$ cat src/rtl/config_handshake_ctrl.sv
// UART link-configuration handshake sequencer between STR registers and TX/RX FIFOs.
// Optional retry/timeout logic is enabled by defining UART_CONFIG_TIMEOUT_EN.
module config_handshake_ctrl #(
  parameter int unsigned TIMEOUT_CYCLES = 50000,
  parameter int unsigned MAX_RETRY      = 3
) (
  input  logic       clk_i,
  input  logic       rst_i,
  input  logic       enable_config_i,
  input  logic       send_config_req_i,
  input  logic       set_std_config_i,
  input  logic [5:0] req_cfg_i,
  input  logic       tx_ready_i,
  output logic [7:0] tx_data_o,
  output logic       tx_write_o,
  input  logic [7:0] rx_data_i,
  input  logic       rx_valid_i,
  output logic       rx_cfg_frame_o,
  output logic       str_en_o,
  output logic [1:0] data_width_o,
  output logic [1:0] parity_mode_o,
  output logic [1:0] stop_bits_o,
  output logic       config_done_o,
  output logic       config_error_o
);

  // {SBID, PMID, DWID}: one stop bit, no parity, 8 data bits
  localparam logic [5:0] STD_CONFIGURATION = 6'b00_00_11;
  localparam logic [7:0] ACK_FRAME         = 8'h80;
  localparam logic [1:0] REQ_TAG           = 2'b01;

  if ((TIMEOUT_CYCLES == 0) || (MAX_RETRY > 32'h0000_FFFF)) begin : g_param_check
    $error("config_handshake_ctrl: TIMEOUT_CYCLES must be >= 1 and MAX_RETRY <= 65535");
  end

  typedef enum logic [2:0] {IDLE, SEND_REQ, WAIT_ACK, SEND_ACK, APPLY} state_t;

  state_t     state, state_nxt;
  logic [5:0] cfg_q, cfg_nxt;
  logic       ack_sent_q, ack_sent_nxt;
  logic [7:0] tx_data_nxt;
  logic       tx_write_nxt;
  logic       err_nxt;
  logic       ack_enter;
  logic       rx_is_req, rx_is_ack;

  assign rx_is_req = rx_valid_i && enable_config_i && (rx_data_i[7:6] == REQ_TAG);
  assign rx_is_ack = rx_valid_i && enable_config_i && (rx_data_i == ACK_FRAME);

  assign rx_cfg_frame_o = ((state == IDLE) && rx_is_req) ||
                          ((state == WAIT_ACK) && (rx_is_req || rx_is_ack));

`ifdef UART_CONFIG_TIMEOUT_EN
  localparam int unsigned TMO_W = $clog2(TIMEOUT_CYCLES + 1);
  localparam int unsigned RTY_W = (MAX_RETRY == 0) ? 1 : $clog2(MAX_RETRY + 1);

  logic [TMO_W-1:0] tmo_cnt_q;
  logic [RTY_W-1:0] retry_q;
  logic             tmo_clr, retry_clr, retry_inc;
  logic             timeout, retry_left;

  assign timeout    = (tmo_cnt_q >= TMO_W'(TIMEOUT_CYCLES - 1));
  assign retry_left = (retry_q < RTY_W'(MAX_RETRY));

  // Saturating wait counter and retry counter
  always_ff @(posedge clk_i or posedge rst_i) begin
    if (rst_i) begin
      tmo_cnt_q <= '0;
      retry_q   <= '0;
    end else begin
      if (tmo_clr)
        tmo_cnt_q <= '0;
      else if ((state == WAIT_ACK) && (tmo_cnt_q != {TMO_W{1'b1}}))
        tmo_cnt_q <= tmo_cnt_q + TMO_W'(1);
      if (retry_clr)
        retry_q <= '0;
      else if (retry_inc)
        retry_q <= retry_q + RTY_W'(1);
    end
  end
`endif

  // Next-state and registered-output decode
  always_comb begin
    state_nxt    = state;
    cfg_nxt      = cfg_q;
    ack_sent_nxt = 1'b0;
    tx_data_nxt  = tx_data_o;
    tx_write_nxt = 1'b0;
    err_nxt      = config_error_o;
    ack_enter    = 1'b0;
`ifdef UART_CONFIG_TIMEOUT_EN
    tmo_clr      = 1'b0;
    retry_clr    = 1'b0;
    retry_inc    = 1'b0;
`endif
    case (state)
      IDLE: begin
        if (rx_is_req) begin
          cfg_nxt   = rx_data_i[5:0];
          state_nxt = SEND_ACK;
          ack_enter = 1'b1;
        end else if (enable_config_i && (send_config_req_i || set_std_config_i)) begin
          cfg_nxt   = set_std_config_i ? STD_CONFIGURATION : req_cfg_i;
          err_nxt   = 1'b0;
          state_nxt = SEND_REQ;
`ifdef UART_CONFIG_TIMEOUT_EN
          retry_clr = 1'b1;
`endif
        end
      end
      SEND_REQ: begin
        if (tx_ready_i) begin
          tx_write_nxt = 1'b1;
          tx_data_nxt  = {REQ_TAG, cfg_q};
          state_nxt    = WAIT_ACK;
`ifdef UART_CONFIG_TIMEOUT_EN
          tmo_clr      = 1'b1;
`endif
        end
      end
      WAIT_ACK: begin
        if (rx_is_ack) begin
          state_nxt = APPLY;
        end else if (rx_is_req) begin
          err_nxt   = 1'b1;
          cfg_nxt   = rx_data_i[5:0];
          state_nxt = SEND_ACK;
          ack_enter = 1'b1;
        end
`ifdef UART_CONFIG_TIMEOUT_EN
        else if (timeout) begin
          if (retry_left) begin
            retry_inc = 1'b1;
            state_nxt = SEND_REQ;
          end else begin
            err_nxt   = 1'b1;
            state_nxt = IDLE;
          end
        end
`endif
      end
      SEND_ACK: begin
        if (ack_sent_q) begin
          state_nxt = APPLY;
        end else if (tx_ready_i) begin
          tx_write_nxt = 1'b1;
          tx_data_nxt  = ACK_FRAME;
          state_nxt    = APPLY;
        end
      end
      APPLY:   state_nxt = IDLE;
      default: state_nxt = IDLE;
    endcase
    // The ACK goes out on entry to SEND_ACK when the FIFO is already ready
    if (ack_enter && tx_ready_i) begin
      tx_write_nxt = 1'b1;
      tx_data_nxt  = ACK_FRAME;
      ack_sent_nxt = 1'b1;
    end
  end

  // State and output registers
  always_ff @(posedge clk_i or posedge rst_i) begin
    if (rst_i) begin
      state          <= IDLE;
      cfg_q          <= STD_CONFIGURATION;
      ack_sent_q     <= 1'b0;
      tx_data_o      <= '0;
      tx_write_o     <= 1'b0;
      str_en_o       <= 1'b0;
      data_width_o   <= STD_CONFIGURATION[1:0];
      parity_mode_o  <= STD_CONFIGURATION[3:2];
      stop_bits_o    <= STD_CONFIGURATION[5:4];
      config_done_o  <= 1'b1;
      config_error_o <= 1'b0;
    end else begin
      state          <= state_nxt;
      cfg_q          <= cfg_nxt;
      ack_sent_q     <= ack_sent_nxt;
      tx_data_o      <= tx_data_nxt;
      tx_write_o     <= tx_write_nxt;
      str_en_o       <= (state_nxt == APPLY);
      config_done_o  <= (state_nxt == IDLE);
      config_error_o <= err_nxt;
      if (state_nxt == APPLY) begin
        data_width_o  <= cfg_q[1:0];
        parity_mode_o <= cfg_q[3:2];
        stop_bits_o   <= cfg_q[5:4];
      end
    end
  end

endmodule

$ cat config.mk
export PLATFORM = ihp-sg13g2
export DESIGN_NAME = config_handshake_ctrl
export DESIGN_NICKNAME = d
export VERILOG_FILES = /design/src/rtl/config_handshake_ctrl.sv
export SDC_FILE = /design/constraint.sdc
export NUM_CORES = 1
export LEC_CHECK = 0
export BUFFER_PORTS_ARGS = -buffer_cell sg13g2_buf_2
export CORE_MARGIN = 17
export CORE_UTILIZATION = 45
export CTS_BUF_LIST = sg13g2_buf_4 sg13g2_buf_8
export DETAILED_ROUTE_END_ITERATION = 7
export PLACE_DENSITY = 0.82
export SLEW_MARGIN = 20
export SYNTH_ARGS = -nofsm -noshare
export SYNTH_HDL_FRONTEND = slang
export SYNTH_SLANG_ARGS = --single-unit
$ cat constraint.sdc
create_clock -name clk_i -period 4 [get_ports clk_i]
set_clock_uncertainty 0.15 [all_clocks]
set_input_delay 1.2 -clock clk_i [delete_from_list [all_inputs] [get_ports clk_i]]
set_output_delay 1.2 -clock clk_i [all_outputs]
set_load 0.02 [all_outputs]
-- Word-level counts from Yosys, hierarchy flattened
Cells that the tools add are included.
- equal/unequal tests: 14
- multiplexer cells: 32
- reduce and logical (&&, ||, !) cells: 17
- operators with widths (cell ; count):
    $mux 8 ; 4
    $mux 6 ; 5
    $mux 3 ; 7
    $pmux 8 s2 ; 1
    $pmux 3 s4 ; 1
    $pmux 6 s2 ; 1
    $mux 1 ; 10
    $ne 3x3->1 const B ; 3
    $eq 8x8->1 const B ; 1
    $reduce_and 4->1 ; 2
    $logic_and 1x1->1 ; 7
    $eq 3x2->1 const B ; 2
    $logic_not 3->1 ; 2
    $ne 2x2->1 const B ; 3
    $pmux 1 s2 ; 3
    $reduce_and 5->1 ; 1
    $eq 3x1->1 const B ; 1
    $eq 3x3->1 const B ; 1
    $logic_or 1x1->1 ; 3
    $ne 3x2->1 const B ; 1
    $reduce_bool 3->1 ; 1
    $eq 2x1->1 const B ; 1
    $ne 2x1->1 const B ; 1
    $reduce_bool 2->1 ; 1
- register bits after elaboration: 28

-- Depth between registers and ports, before layout
Gate-level depths: netlist (run 1).
- word-level depth: 8
- mapped depth: 6
- mapped depth without buffers: 5

-- Worst setup path before layout (run 1)
Ideal clock, no wire load.
- path kind: in2out
- start point: in rx_data_i[4]
- end point: out rx_cfg_frame_o
- path buffers: 0
- path slack: 0.812 ns
- required time: 2.650 ns
- stages on the path: 4
- arrival time: 1.838 ns
- path through: or4_1 -> nor4_2 -> nand3_1 -> a21oi_1
- cells in the longest elaborated chain, start to end: 5
- ends and longest elaborated chain (element ; line ; source):
    start, declared ; 16 ; input logic [7:0] rx_data_i,
    $eq 8x8->1 ; 48 ; assign rx_is_ack = rx_valid_i && enable_config_i && (rx_data_i == ACK_FRAME);
    $logic_and 1x1->1 ; 48 ;
    $logic_or 1x1->1 ; 51 ; ((state == WAIT_ACK) && (rx_is_req || rx_is_ack));
    $logic_and 1x1->1 ; 51 ;
    $logic_or 1x1->1 ; 50 ; assign rx_cfg_frame_o = ((state == IDLE) && rx_is_req) ||
    end, declared ; 18 ; output logic rx_cfg_frame_o,
Every way passes these cells.

-- Final worst setup path (run 1)
- start point: in rx_data_i[3]
- end point: out rx_cfg_frame_o
Same word-level chain as after synthesis.

==> metrics.md, run 1 <==
| Metric | Value |
|---|---|
| Clock H-tree levels | `2` |
| Worst Tran Pin Value | `around 0.34 ns` |
| Crit path required time | `about 2.7 ns` |
| Max-fanout violation count | `0` |
| Final period utilization | `a little over four fifths` |
| Hold/Removal Path Class | `reg2reg` |
| Power Internal | `about 0.70 mW` |
| Iteration-0 DRC Markers | `between 40 and 50` |
| Most used cell, CP | `buf_2` |
| Number of buffers and inverters on the critical path | `2` |
| Total routed wirelength | `4355 um` |
| NetSw | `~0.24 mW` |
| Final antenna-violating net count | `0` |
| Worst vdd ir | `around 2400 uV` |
| Max-cap violations | `0` |
| Die area | `11510 sq um` |
| GPL Wtd Cong | `slightly below 0.6` |
| Post-synth top area share | `between 50% and 60%` |
| Placement Setup Slack | `between 0.6 and 0.7 ns` |
| IO Pins | `40` |
| Average wire per standard cell | `25.32 um` |
| Fraction of layout instances using a drive strength above 1 | `roughly 30%` |
| Detailed placement HPWL | `3521 um` |
| Starting density of the core | `between 40 and 50%` |
| Clock slew at reported path FFs | `~0.040 ns` |
| Antenna cells | `0` |
| #FFs+latches synth | `27` |
| Slowest-stage cell, CP | `or4_1` |
| Unique cell type count in the Yosys netlist | `29` |
| Post-CTS setup repair buffer count | `0` |
| Fmax achieved | `about 0.3 GHz` |
| Max Slew Vio Count | `0` |
| CTS resizes | `0` |
| Syn Nets | `roughly 150` |
| Crit Path Class | `in2out` |
| Die Span Y | `about 110 um` |
| RSZ-0062 raised after global routing | `false` |
| Gate Count Post-Synth | `127` |
| Worst path top cell family by delay | `simple AND/OR/NAND/NOR gates` |
| Core Util, Final | `56.83%` |
| Worst-path maximum fanout | `3` |
| Total CTS buffers | `5` |
| Vias/cell | `approximately 6.2` |
| Placed Area | `2743 sq um` |
| Layout overhead on the synthesized area | `16.74%` |
| Die width | `107.3 um` |
| Ys flop type | `dfrbpq_1` |
| Post-route cell area | `2821 sq um` |
| Sw Share | `25.52%` |
| Grt total ovfl | `0` |
| Combinational share of power | `between 20 and 30%` |
| Initial antenna violation count | `0` |
| Via count | `1072` |
| PortBufs | `39` |
| Commonest cells post-synth | `dfrbpq_1, mux2_1, inv_1, nand2_1, o21ai_1` |
| Power Dens Cells | `333.0 nW/um^2` |
| Clock share of power | `10.6%` |
| TritonCTS clock tree | `done` |
| Critical path cell sequence | `buf_2 > or4_1 > nor4_2 > nand3_1 > a21oi_1 > buf_2` |
| Endpoint type of the worst setup path | `primary output` |
| GR Util All Layers | `5.693%` |
| Placed cell count | `between 150 and 200` |
| Leakage power figure | `about 150 nW` |
| Run status | `finished, final reports clean` |
| Synthesized area per cell | `19.03 sq um` |
| Largest net degree at the start of global routing | `9` |
| Placeable Area | `a little under 5000 sq um` |
| Worst hold slack | `0.1488 ns` |
| Critical path startpoint category | `input port` |
| Clk root buf | `buf_4` |
| TNS Setup | `0 ns` |
| Fin crit period | `3.332 ns` |
| CTS Sinks | `27` |
| Deepest clock path buffer count | `2` |
| Top-count cell post-synth | `dfrbpq_1` |
| Max incr delay on CP | `0.21 ns` |
| Main area contributors after synthesis | `dfrbpq_1, mux2_1, inv_1` |
| Hold Fails Final Rpt | `0` |
| Worst EP arrival | `just under 2 ns` |
| Setup WS post-layout | `around 0.67 ns` |
| Pre-antenna DRT Iters | `4` |
| DRC viols | `0` |
| Cell taking the most area after synthesis | `dfrbpq_1` |
| Vias in the first global route | `between 1000 and 1500` |
| Clock Latency Late Sink | `0.20 ns` |
| Syn Std Cell Area | `2417 sq um` |
| Final count of negative-setup-slack endpoints | `0` |
| Post-Layout Cell Count | `approximately 170` |
| Standard-cell rows | `18` |
| TAP cells | `0` |
| Design Power | `roughly 0.94 mW` |
| Final #Nets | `194` |
| Slew HR | `~87%` |
| Yosys warns | `1` |
| Sequential area share after synthesis | `a little over half` |
| Share of power burned in registers | `59.5%` |
| CTS Hold Bufs | `0` |
| First-pass GRT wire length | `roughly 7000 um` |
-- power groups by stage --
| stage | Sequential (mW) | Clock [mW] | Combinational [mW] |
|---|---|---|---|
| floorplan | 0.579 | 0 | 0.178 |
| global placement | 0.562 | 0 | 0.276 |
| detailed placement | 0.566 | 0 | 0.283 |
| CTS | 0.561 | 0.103 | 0.284 |
| global route | 0.570 | 0.115 | 0.309 |
| finish | 0.559 | 0.0996 | 0.281 |
-- per-layer routing --
metal	routed length, um	vias up	global-route usage, %
Metal1	-	546	-
Metal5	0	-	0
Metal2	2273	503	14.91
Metal4	108	0	0
Metal3	1972	23	8.631
-- state kept, by name, indices dropped and copies added (netlist names) --
name,cells
config_error_o,1
stop_bits_o,2
config_done_o,1
tx_data_o,8
tx_write_o,1
cfg_q,6
state,3
data_width_o,2
parity_mode_o,2
ack_sent_q,1
-- worst reg2reg max path: stages (launching register included) --
cell and delay (ns):
dfrbpq_1 0.24, nor2_1 0.22, and3_1 0.18, a21o_1 0.24
mux2_1 0.21
-- final cells by class --
| cell class | count | area, sq um |
|---|---|---|
| Multi-Input combinational cell | 80 | 948.9 |
| Inverter | 16 | 88.91 |
| Timing Repair Buffer | 43 | 382.8 |
| Fill cell | 280 | 2143 |
| Clock inverter | 1 | 5.443 |
| Clock buffer | 5 | 72.58 |
| Sequential cell | 27 | 1323 |
-- kinds of logic (layout without fill, tap and decap cells) --
| kind of cell | after synthesis | count (layout) | share of synthesized area, % |
|---|---|---|---|
| and+or+nand+nor | 41 | 41 | 16.89 |
| DFF | 27 | 27 | 54.73 |
| AOI/OAI and AO/OA | 21 | 21 | 8.781 |
| buffers and inverters | 20 | 65 | 6.006 |
| muxes | 18 | 18 | 13.59 |
-- cells in the final DEF, fill, tap and decap left out --
| cell type | count |
|---|---|
| a21o_1 | 5 |
| a21oi_1 | 6 |
| a22oi_1 | 2 |
| and2_1 | 2 |
| and3_1 | 1 |
| buf_1 | 4 |
| buf_2 | 39 |
| buf_4 | 5 |
| dfrbpq_1 | 27 |
| inv_1 | 16 |
| inv_2 | 1 |
| mux2_1 | 17 |
| mux2_2 | 1 |
| nand2_1 | 8 |
| nand2b_1 | 1 |
| nand3_1 | 3 |
| nand3b_1 | 1 |
| nand4_1 | 3 |
| nor2_1 | 4 |
| nor2_2 | 1 |
| nor2b_1 | 7 |
| nor2b_2 | 1 |
| nor3_1 | 2 |
| nor4_1 | 1 |
| nor4_2 | 2 |
| o21ai_1 | 8 |
| or2_1 | 2 |
| or4_1 | 1 |
| or4_2 | 1 |
-- worst paths after layout --
kind	from	end	slack, ns	cells after the start
max	rx_data_i[3]	rx_cfg_frame_o	0.67	6
min	tx_data_o[7]	tx_data_o[7]	0.15	2
max reg2reg	state[0]	parity_mode_o[0]	2.64	4
min reg2reg	tx_data_o[7]	tx_data_o[7]	0.15	2
max in group asynchronous	rst_i	tx_data_o[3]	1.97	4
min in group asynchronous	rst_i	config_error_o	1.17	2
No activity file was read; power rests on OpenSTA's default activity.
==> run 2, diff against run 1 <==
- ABC_AREA: default -> 1
- clock period: 4 -> 3.29 ns (I/O delays scaled with it)
==> metrics.md, run 2 <==
| Metric | Value |
|---|---|
| Run status | `finished, final reports clean` |
| CTS Hold Bufs | `0` |
| Standard-cell rows | `19` |
| Vias in the first global route | `~1200` |
| Cell taking the most area after synthesis | `dfrbpq_1` |
| Placed cell count | `216` |
| Iteration-0 DRC Markers | `50` |
| Die Span Y | `108.3 um` |
| Critical path startpoint category | `input port` |
| Clock slew at reported path FFs | `~0.050 ns` |
| Max-fanout violation count | `0` |
| Final period utilization | `about 80%` |
| Gate Count Post-Synth | `173` |
| Post-Layout Cell Count | `~220` |
| Clock Latency Late Sink | `about 0.19 ns` |
| Largest family of logic cells by synthesized area | `simple AND/OR/NAND/NOR gates` |
| RSZ-0062 raised after global routing | `false` |
| CTS Sinks | `27` |
| WHS Endpoint | `config_error_o` |
| Worst hold path depth | `2` |
| Power Dens Cells | `~370 nW/um^2` |
| Vias/cell | `5.113` |
| Die width | `between 100 and 150 um` |
| Initial antenna violation count | `0` |
| Worst vdd ir | `approximately 3400 uV` |
| Largest net degree at the start of global routing | `9` |
| Clock H-tree levels | `2` |
| Synthesized area per cell | `14.37 sq um` |
| Commonest cells post-synth | `nand2_1, dfrbpq_1, nor2_1, inv_1, nand3_1` |
| Antenna cells | `0` |
| Total CTS buffers | `5` |
| Post-CTS setup repair buffer count | `0` |
| Via count | `~1100` |
| Crit path required time | `2.15 ns` |
| Complex-gate fraction of the synthesized area | `4.305%` |
| CTS resizes | `0` |
| Layout overhead on the synthesized area | `17.30%` |
| Die area | `~12000 sq um` |
| Clk root buf | `buf_4` |
| Top-count cell post-synth | `nand2_1` |
| Fin crit period | `~2.7 ns` |
| Endpoint type of the worst setup path | `primary output` |
| Max-cap violations | `0` |
| Hold Fails Final Rpt | `0` |
| Most frequent cells in the layout | `nand2_1, buf_2, dfrbpq_1` |
| Final antenna-violating net count | `0` |
| Hold/Removal Path Class | `reg2reg` |
| GR Util All Layers | `under 10%` |
| Unique cell type count in the Yosys netlist | `20` |
| Worst EP arrival | `1.56 ns` |
| GPL Wtd Cong | `0.5102` |
| Sequential area share after synthesis | `between 50% and 60%` |
| Fmax achieved | `0.3706 GHz` |
| Multiplexer share of the synthesized area | `0%` |
| Detailed placement HPWL | `between 3000 and 4000 um` |
| Max Slew Vio Count | `0` |
| Grt total ovfl | `0` |
| TritonCTS clock tree | `done` |
| Reg with most FFs | `tx_data_o` |
| Top Registers | `tx_data_o x8, cfg_q x6, state x3` |
| Syn Std Cell Area | `2486 sq um` |
| Commonest non-fill, non-tap cell in the layout | `nand2_1` |
| Post-synthesis simple-gate area fraction | `between 30% and 40%` |
| Hold Path Origin | `config_error_o` |
| Worst-path maximum fanout | `5` |
| Post-route cell area | `between 2000 and 3000 sq um` |
| First-pass GRT wire length | `6904 um` |
| Crit Path Class | `in2out` |
| TAP cells | `0` |
| Number of buffers and inverters on the critical path | `3` |
| Starting density of the core | `between 40% and 50%` |
| Worst R2R Path Depth | `7` |
| Deepest clock path buffer count | `2` |
| Final #Nets | `244` |
| Main area contributors after synthesis | `dfrbpq_1, nand2_1, nand3_1` |
| TNS Setup | `0 ns` |
| Placed Area | `~2800 sq um` |
| Slew HR | `between 80% and 90%` |
| Syn Nets | `just under 200` |
| Fraction of layout instances using a drive strength above 1 | `a little under a quarter` |
| Pre-antenna DRT Iters | `5` |
| Worst Tran Pin Value | `roughly 0.37 ns` |
| IO Pins | `40` |
| DRC viols | `0` |
| Slowest-stage cell, CP | `nand2_1` |
| Average wire per standard cell | `about 19 um` |
| Ys flop type | `dfrbpq_1` |
| #FFs+latches synth | `27` |
| Worst path top cell family by delay | `simple AND/OR/NAND/NOR gates` |
| Reg2reg setup slack | `1.95 ns` |
| R2r endpoint | `data_width_o[1]` |
| Core Util, Final | `between 50% and 60%` |
| Placeable Area | `between 5000 and 6000 sq um` |
| Final count of negative-setup-slack endpoints | `0` |
| Total routed wirelength | `approximately 4200 um` |
| XOR/XNOR share of the synthesized area | `0.5840%` |
| R2r startpoint | `state[1]` |
| Post-synth top area share | `~53%` |
| Max FFs per register | `8` |
| PortBufs | `39` |
| Filler cell count | `about 310` |
| Critical path cell sequence | `buf_2 > nand2_1 > inv_1 > nand2_1 > nor2_1 > nand3b_1 > buf_2` |
| Max incr delay on CP | `between 0.1 and 0.15 ns` |
| Leakage power figure | `160.9 nW` |
| Yosys warns | `1` |
-- run 2: final cells by class --
type	instances	area, sq um	area share, %
Timing Repair Buffer	46	404.6	13.88
Clock inverter	1	5.443	0.1867
Inverter	19	110.7	3.796
Sequential cell	27	1323	45.36
Multi-Input combinational cell	124	999.7	34.29
Clock buffer	5	72.58	2.489
-- run 2: worst max path at each step --
stage	start	end	slack [ns]	cells after the start
2_1_floorplan	rx_data_i[2]	rx_cfg_frame_o	0.73	6
3_3_place_gp	enable_config_i	rx_cfg_frame_o	0.61	7
3_5_place_dp	rx_data_i[6]	rx_cfg_frame_o	0.59	7
4_1_cts	rx_data_i[6]	rx_cfg_frame_o	0.59	7
5_1_grt	rx_data_i[6]	rx_cfg_frame_o	0.51	7
6_report	enable_config_i	rx_cfg_frame_o	0.59	7
-- run 2: cells by family after synthesis --
kind of cell,after synthesis
XOR/XNOR,1
flip-flops,27
AND/OR/NAND/NOR,112
buffers and inverters,22
AO/OA/AOI/OAI,11
-- run 2: worst register-to-register path: stages, from the launching register on --
cell	delay [ns]
dfrbpq_1	0.24
nand3_1	0.24
inv_1	0.09
nand3_1	0.11
buf_1	0.17
nand2_2	0.11
nand2_1	0.07
nand2_1	0.04
-- run 2: report_power, final --
| part | total, mW | internal, mW | switching (mW) |
|---|---|---|---|
| clock | 0.121 | 0.0570 | 0.0640 |
| sequential | 0.654 | 0.608 | 0.0458 |
| combinational | 0.311 | 0.125 | 0.186 |
-- run 2: layer usage --
layer,wire (um),part of all wire (%),track usage [%]
Metal4,59,1.4,0
Metal5,0,0,0
Metal3,2036,48,8.538
Metal2,2110,50,13.21
-- run 2: metrics by stage --
stage               power [mW]  hold slack [ns]  worst slack, ns
floorplan               0.8741           0.1238           0.7288
global placement        0.9670           0.1282           0.6102
detailed placement      0.9752           0.1344           0.5928
CTS                      1.096           0.1485           0.5920
global route             1.152           0.1599           0.5143
finish                   1.086           0.1414           0.5914
==> run 3, diff against run 2 <==
- ABC_AREA: 1 -> 0
- PLACE_DENSITY: 0.82 -> 0.85
- clock period: 3.29 -> 2.4 ns (I/O delays scaled with it)
==> metrics.md, run 3 (synthesis results as in run 1) <==
| Metric | Value |
|---|---|
| Total routed wirelength | `4354 um` |
| R2r startpoint | `state[0]` |
| Detailed placement HPWL | `3643 um` |
| DRC viols | `0` |
| Hold/Removal Path Class | `reg2reg` |
| GR Util All Layers | `5.675%` |
| Critical path cell sequence | `buf_2 > or4_1 > nor4_2 > nand3_1 > a21oi_1 > buf_2` |
| PortBufs | `39` |
| Worst vdd ir | `around 2700 uV` |
| Combinational share of power | `around 30%` |
| Pre-antenna DRT Iters | `4` |
| Final count of negative-setup-slack endpoints | `0` |
| Worst hold path depth | `2` |
| Most frequent cells in the layout | `buf_2, dfrbpq_1, mux2_1` |
| NetSw | `between 0.3 and 0.4 mW` |
| Largest net degree at the start of global routing | `9` |
| Core Util, Final | `57.02%` |
| Crit path launch | `rx_data_i[4]` |
| Top Registers | `tx_data_o x8, cfg_q x6, state x3` |
| First-pass GRT wire length | `around 7000 um` |
| Worst-path maximum fanout | `2` |
| IO Pins | `40` |
| Clock H-tree levels | `2` |
| TAP cells | `0` |
| Die area | `around 12000 sq um` |
| Layout overhead on the synthesized area | `17.12%` |
| R2r endpoint | `cfg_q[4]` |
| Iteration-0 DRC Markers | `47` |
| RSZ-0062 raised after global routing | `false` |
| Via count | `~1000` |
| Worst hold slack | `0.1497 ns` |
| Power Dens Cells | `between 500 and 600 nW/um^2` |
| TNS Setup | `0 ns` |
| Deepest clock path buffer count | `2` |
| Hold Fails Final Rpt | `0` |
| Crit path required time | `1.53 ns` |
| Max FFs per register | `8` |
| Critical path startpoint category | `input port` |
| Worst path depth | `6` |
| Standard-cell rows | `18` |
| Clock share of power | `10.6%` |
| CTS Sinks | `27` |
| Most used cell, CP | `buf_2` |
| Reg2reg setup slack | `approximately 1.0 ns` |
| Worst path top cell family by delay | `simple AND/OR/NAND/NOR gates` |
| Vias/cell | `roughly 5.9` |
| Antenna cells | `0` |
| Worst EP arrival | `~1.5 ns` |
| Power Internal | `approximately 1.2 mW` |
| Initial antenna violation count | `0` |
| Max-cap violations | `0` |
| Total CTS buffers | `5` |
| Starting density of the core | `about half` |
| TritonCTS clock tree | `done` |
| Clk root buf | `buf_4` |
| Sw Share | `around a quarter` |
| Max incr delay on CP | `~0.23 ns` |
| Slew HR | `between 80% and 90%` |
| Final period utilization | `a little over nine tenths` |
| Worst R2R Path Depth | `4` |
| Crit Path Class | `in2out` |
| Reg with most FFs | `tx_data_o` |
| Placeable Area | `between 4000 and 5000 sq um` |
| GPL Wtd Cong | `0.5677` |
| Critical path endpoint | `rx_cfg_frame_o` |
| Final #Nets | `between 150 and 200` |
| Max-fanout violation count | `0` |
| Fmax achieved | `0.4290 GHz` |
| Clock Latency Late Sink | `0.19 ns` |
| Hold Path Origin | `tx_data_o[7]` |
| Average wire per standard cell | `around 25 um` |
| Slowest-stage cell, CP | `or4_1` |
| Final antenna-violating net count | `0` |
| Grt total ovfl | `0` |
| Clock slew at reported path FFs | `around 0.05 ns` |
| Endpoint type of the worst setup path | `primary output` |
| Leakage power figure | `around 150 nW` |
| Commonest non-fill, non-tap cell in the layout | `buf_2` |
| Max Slew Vio Count | `0` |
| Filler cell count | `268` |
| Die Span Y | `between 100 and 150 um` |
| Fin crit period | `2.331 ns` |
| Run status | `finished, final reports clean` |
| Share of power burned in registers | `59.5%` |
| Number of buffers and inverters on the critical path | `2` |
| Worst Tran Pin Value | `around 0.35 ns` |
| Fraction of layout instances using a drive strength above 1 | `around 30%` |
| Die width | `107.3 um` |
| Vias in the first global route | `~1200` |
| CTS Hold Bufs | `0` |
==> run 3: cell count changes in the layout (fill, tap and decap cells not counted), sizes merged, moves of 3 or more <==
cell	change
a21o	+5
inv	-3
mux2	+18
nand2	-58
nand2b	-6
nand3	-13
nor2	-14
nor2b	+8
nor4	+3
==> run 3: worst min-delay path by stage <==
stage              endpoint
6_report       tx_data_o[7]
5_1_grt        tx_data_o[5]
4_1_cts        tx_data_o[7]
3_5_place_dp   tx_data_o[7]
3_3_place_gp   tx_data_o[7]
2_1_floorplan  tx_data_o[2]
==> run 3: worst reg2reg max path, stage by stage, from the launching register on <==
cell and delay (ns):
dfrbpq_1 0.27, nor2_1 0.14, a22oi_1 0.32, mux2_2 0.25
mux2_1 0.11
==> run 3: repair_timing <==
item	in CTS	in global routing
hold endpoints to repair	0	0
gates resized for setup	0	0
setup endpoints to repair	0	1
setup buffers	0	0
==> run 3: power by group through the flow <==
stage,Clock (mW),Sequential (mW),Combinational (mW)
after floorplan,0,0.965,0.296
after global placement,0,0.936,0.460
after detailed placement,0,0.943,0.474
after CTS,0.171,0.935,0.475
after global routing,0.185,0.951,0.516
final,0.166,0.931,0.468
==> run 3: metal layers <==
metal | global-route usage (%) | wire, um | vias to the layer above
Metal1 | - | - | 548
Metal2 | 13.88 | 2270 | 448
Metal3 | 9.345 | 1958 | 23
Metal4 | 0 | 125 | 0
Metal5 | 0 | 0 | -
==> run 3: area by class of cell <==
class                   count  area (sq um)  area share, %
flip-flops and latches     27          1323          46.73
multi-input cells          80         948.9          33.53
repair buffers             44         391.9          13.85
inverters                  16         88.91          3.141
clock buffers               5         72.58          2.564
clock inverters             1         5.443         0.1923
==> run 3: metrics by stage <==
step | setup slack, ns | total power [mW] | instances | area, sq um
after floorplan | 0.1724 | 1.261 | 127 | 2417
after global placement | 0.05597 | 1.396 | 167 | 2752
after detailed placement | 0.04269 | 1.417 | 167 | 2752
after CTS | 0.03554 | 1.582 | 173 | 2830
after global routing | 0.02126 | 1.651 | 173 | 2830
final | 0.06900 | 1.565 | 173 | 2830
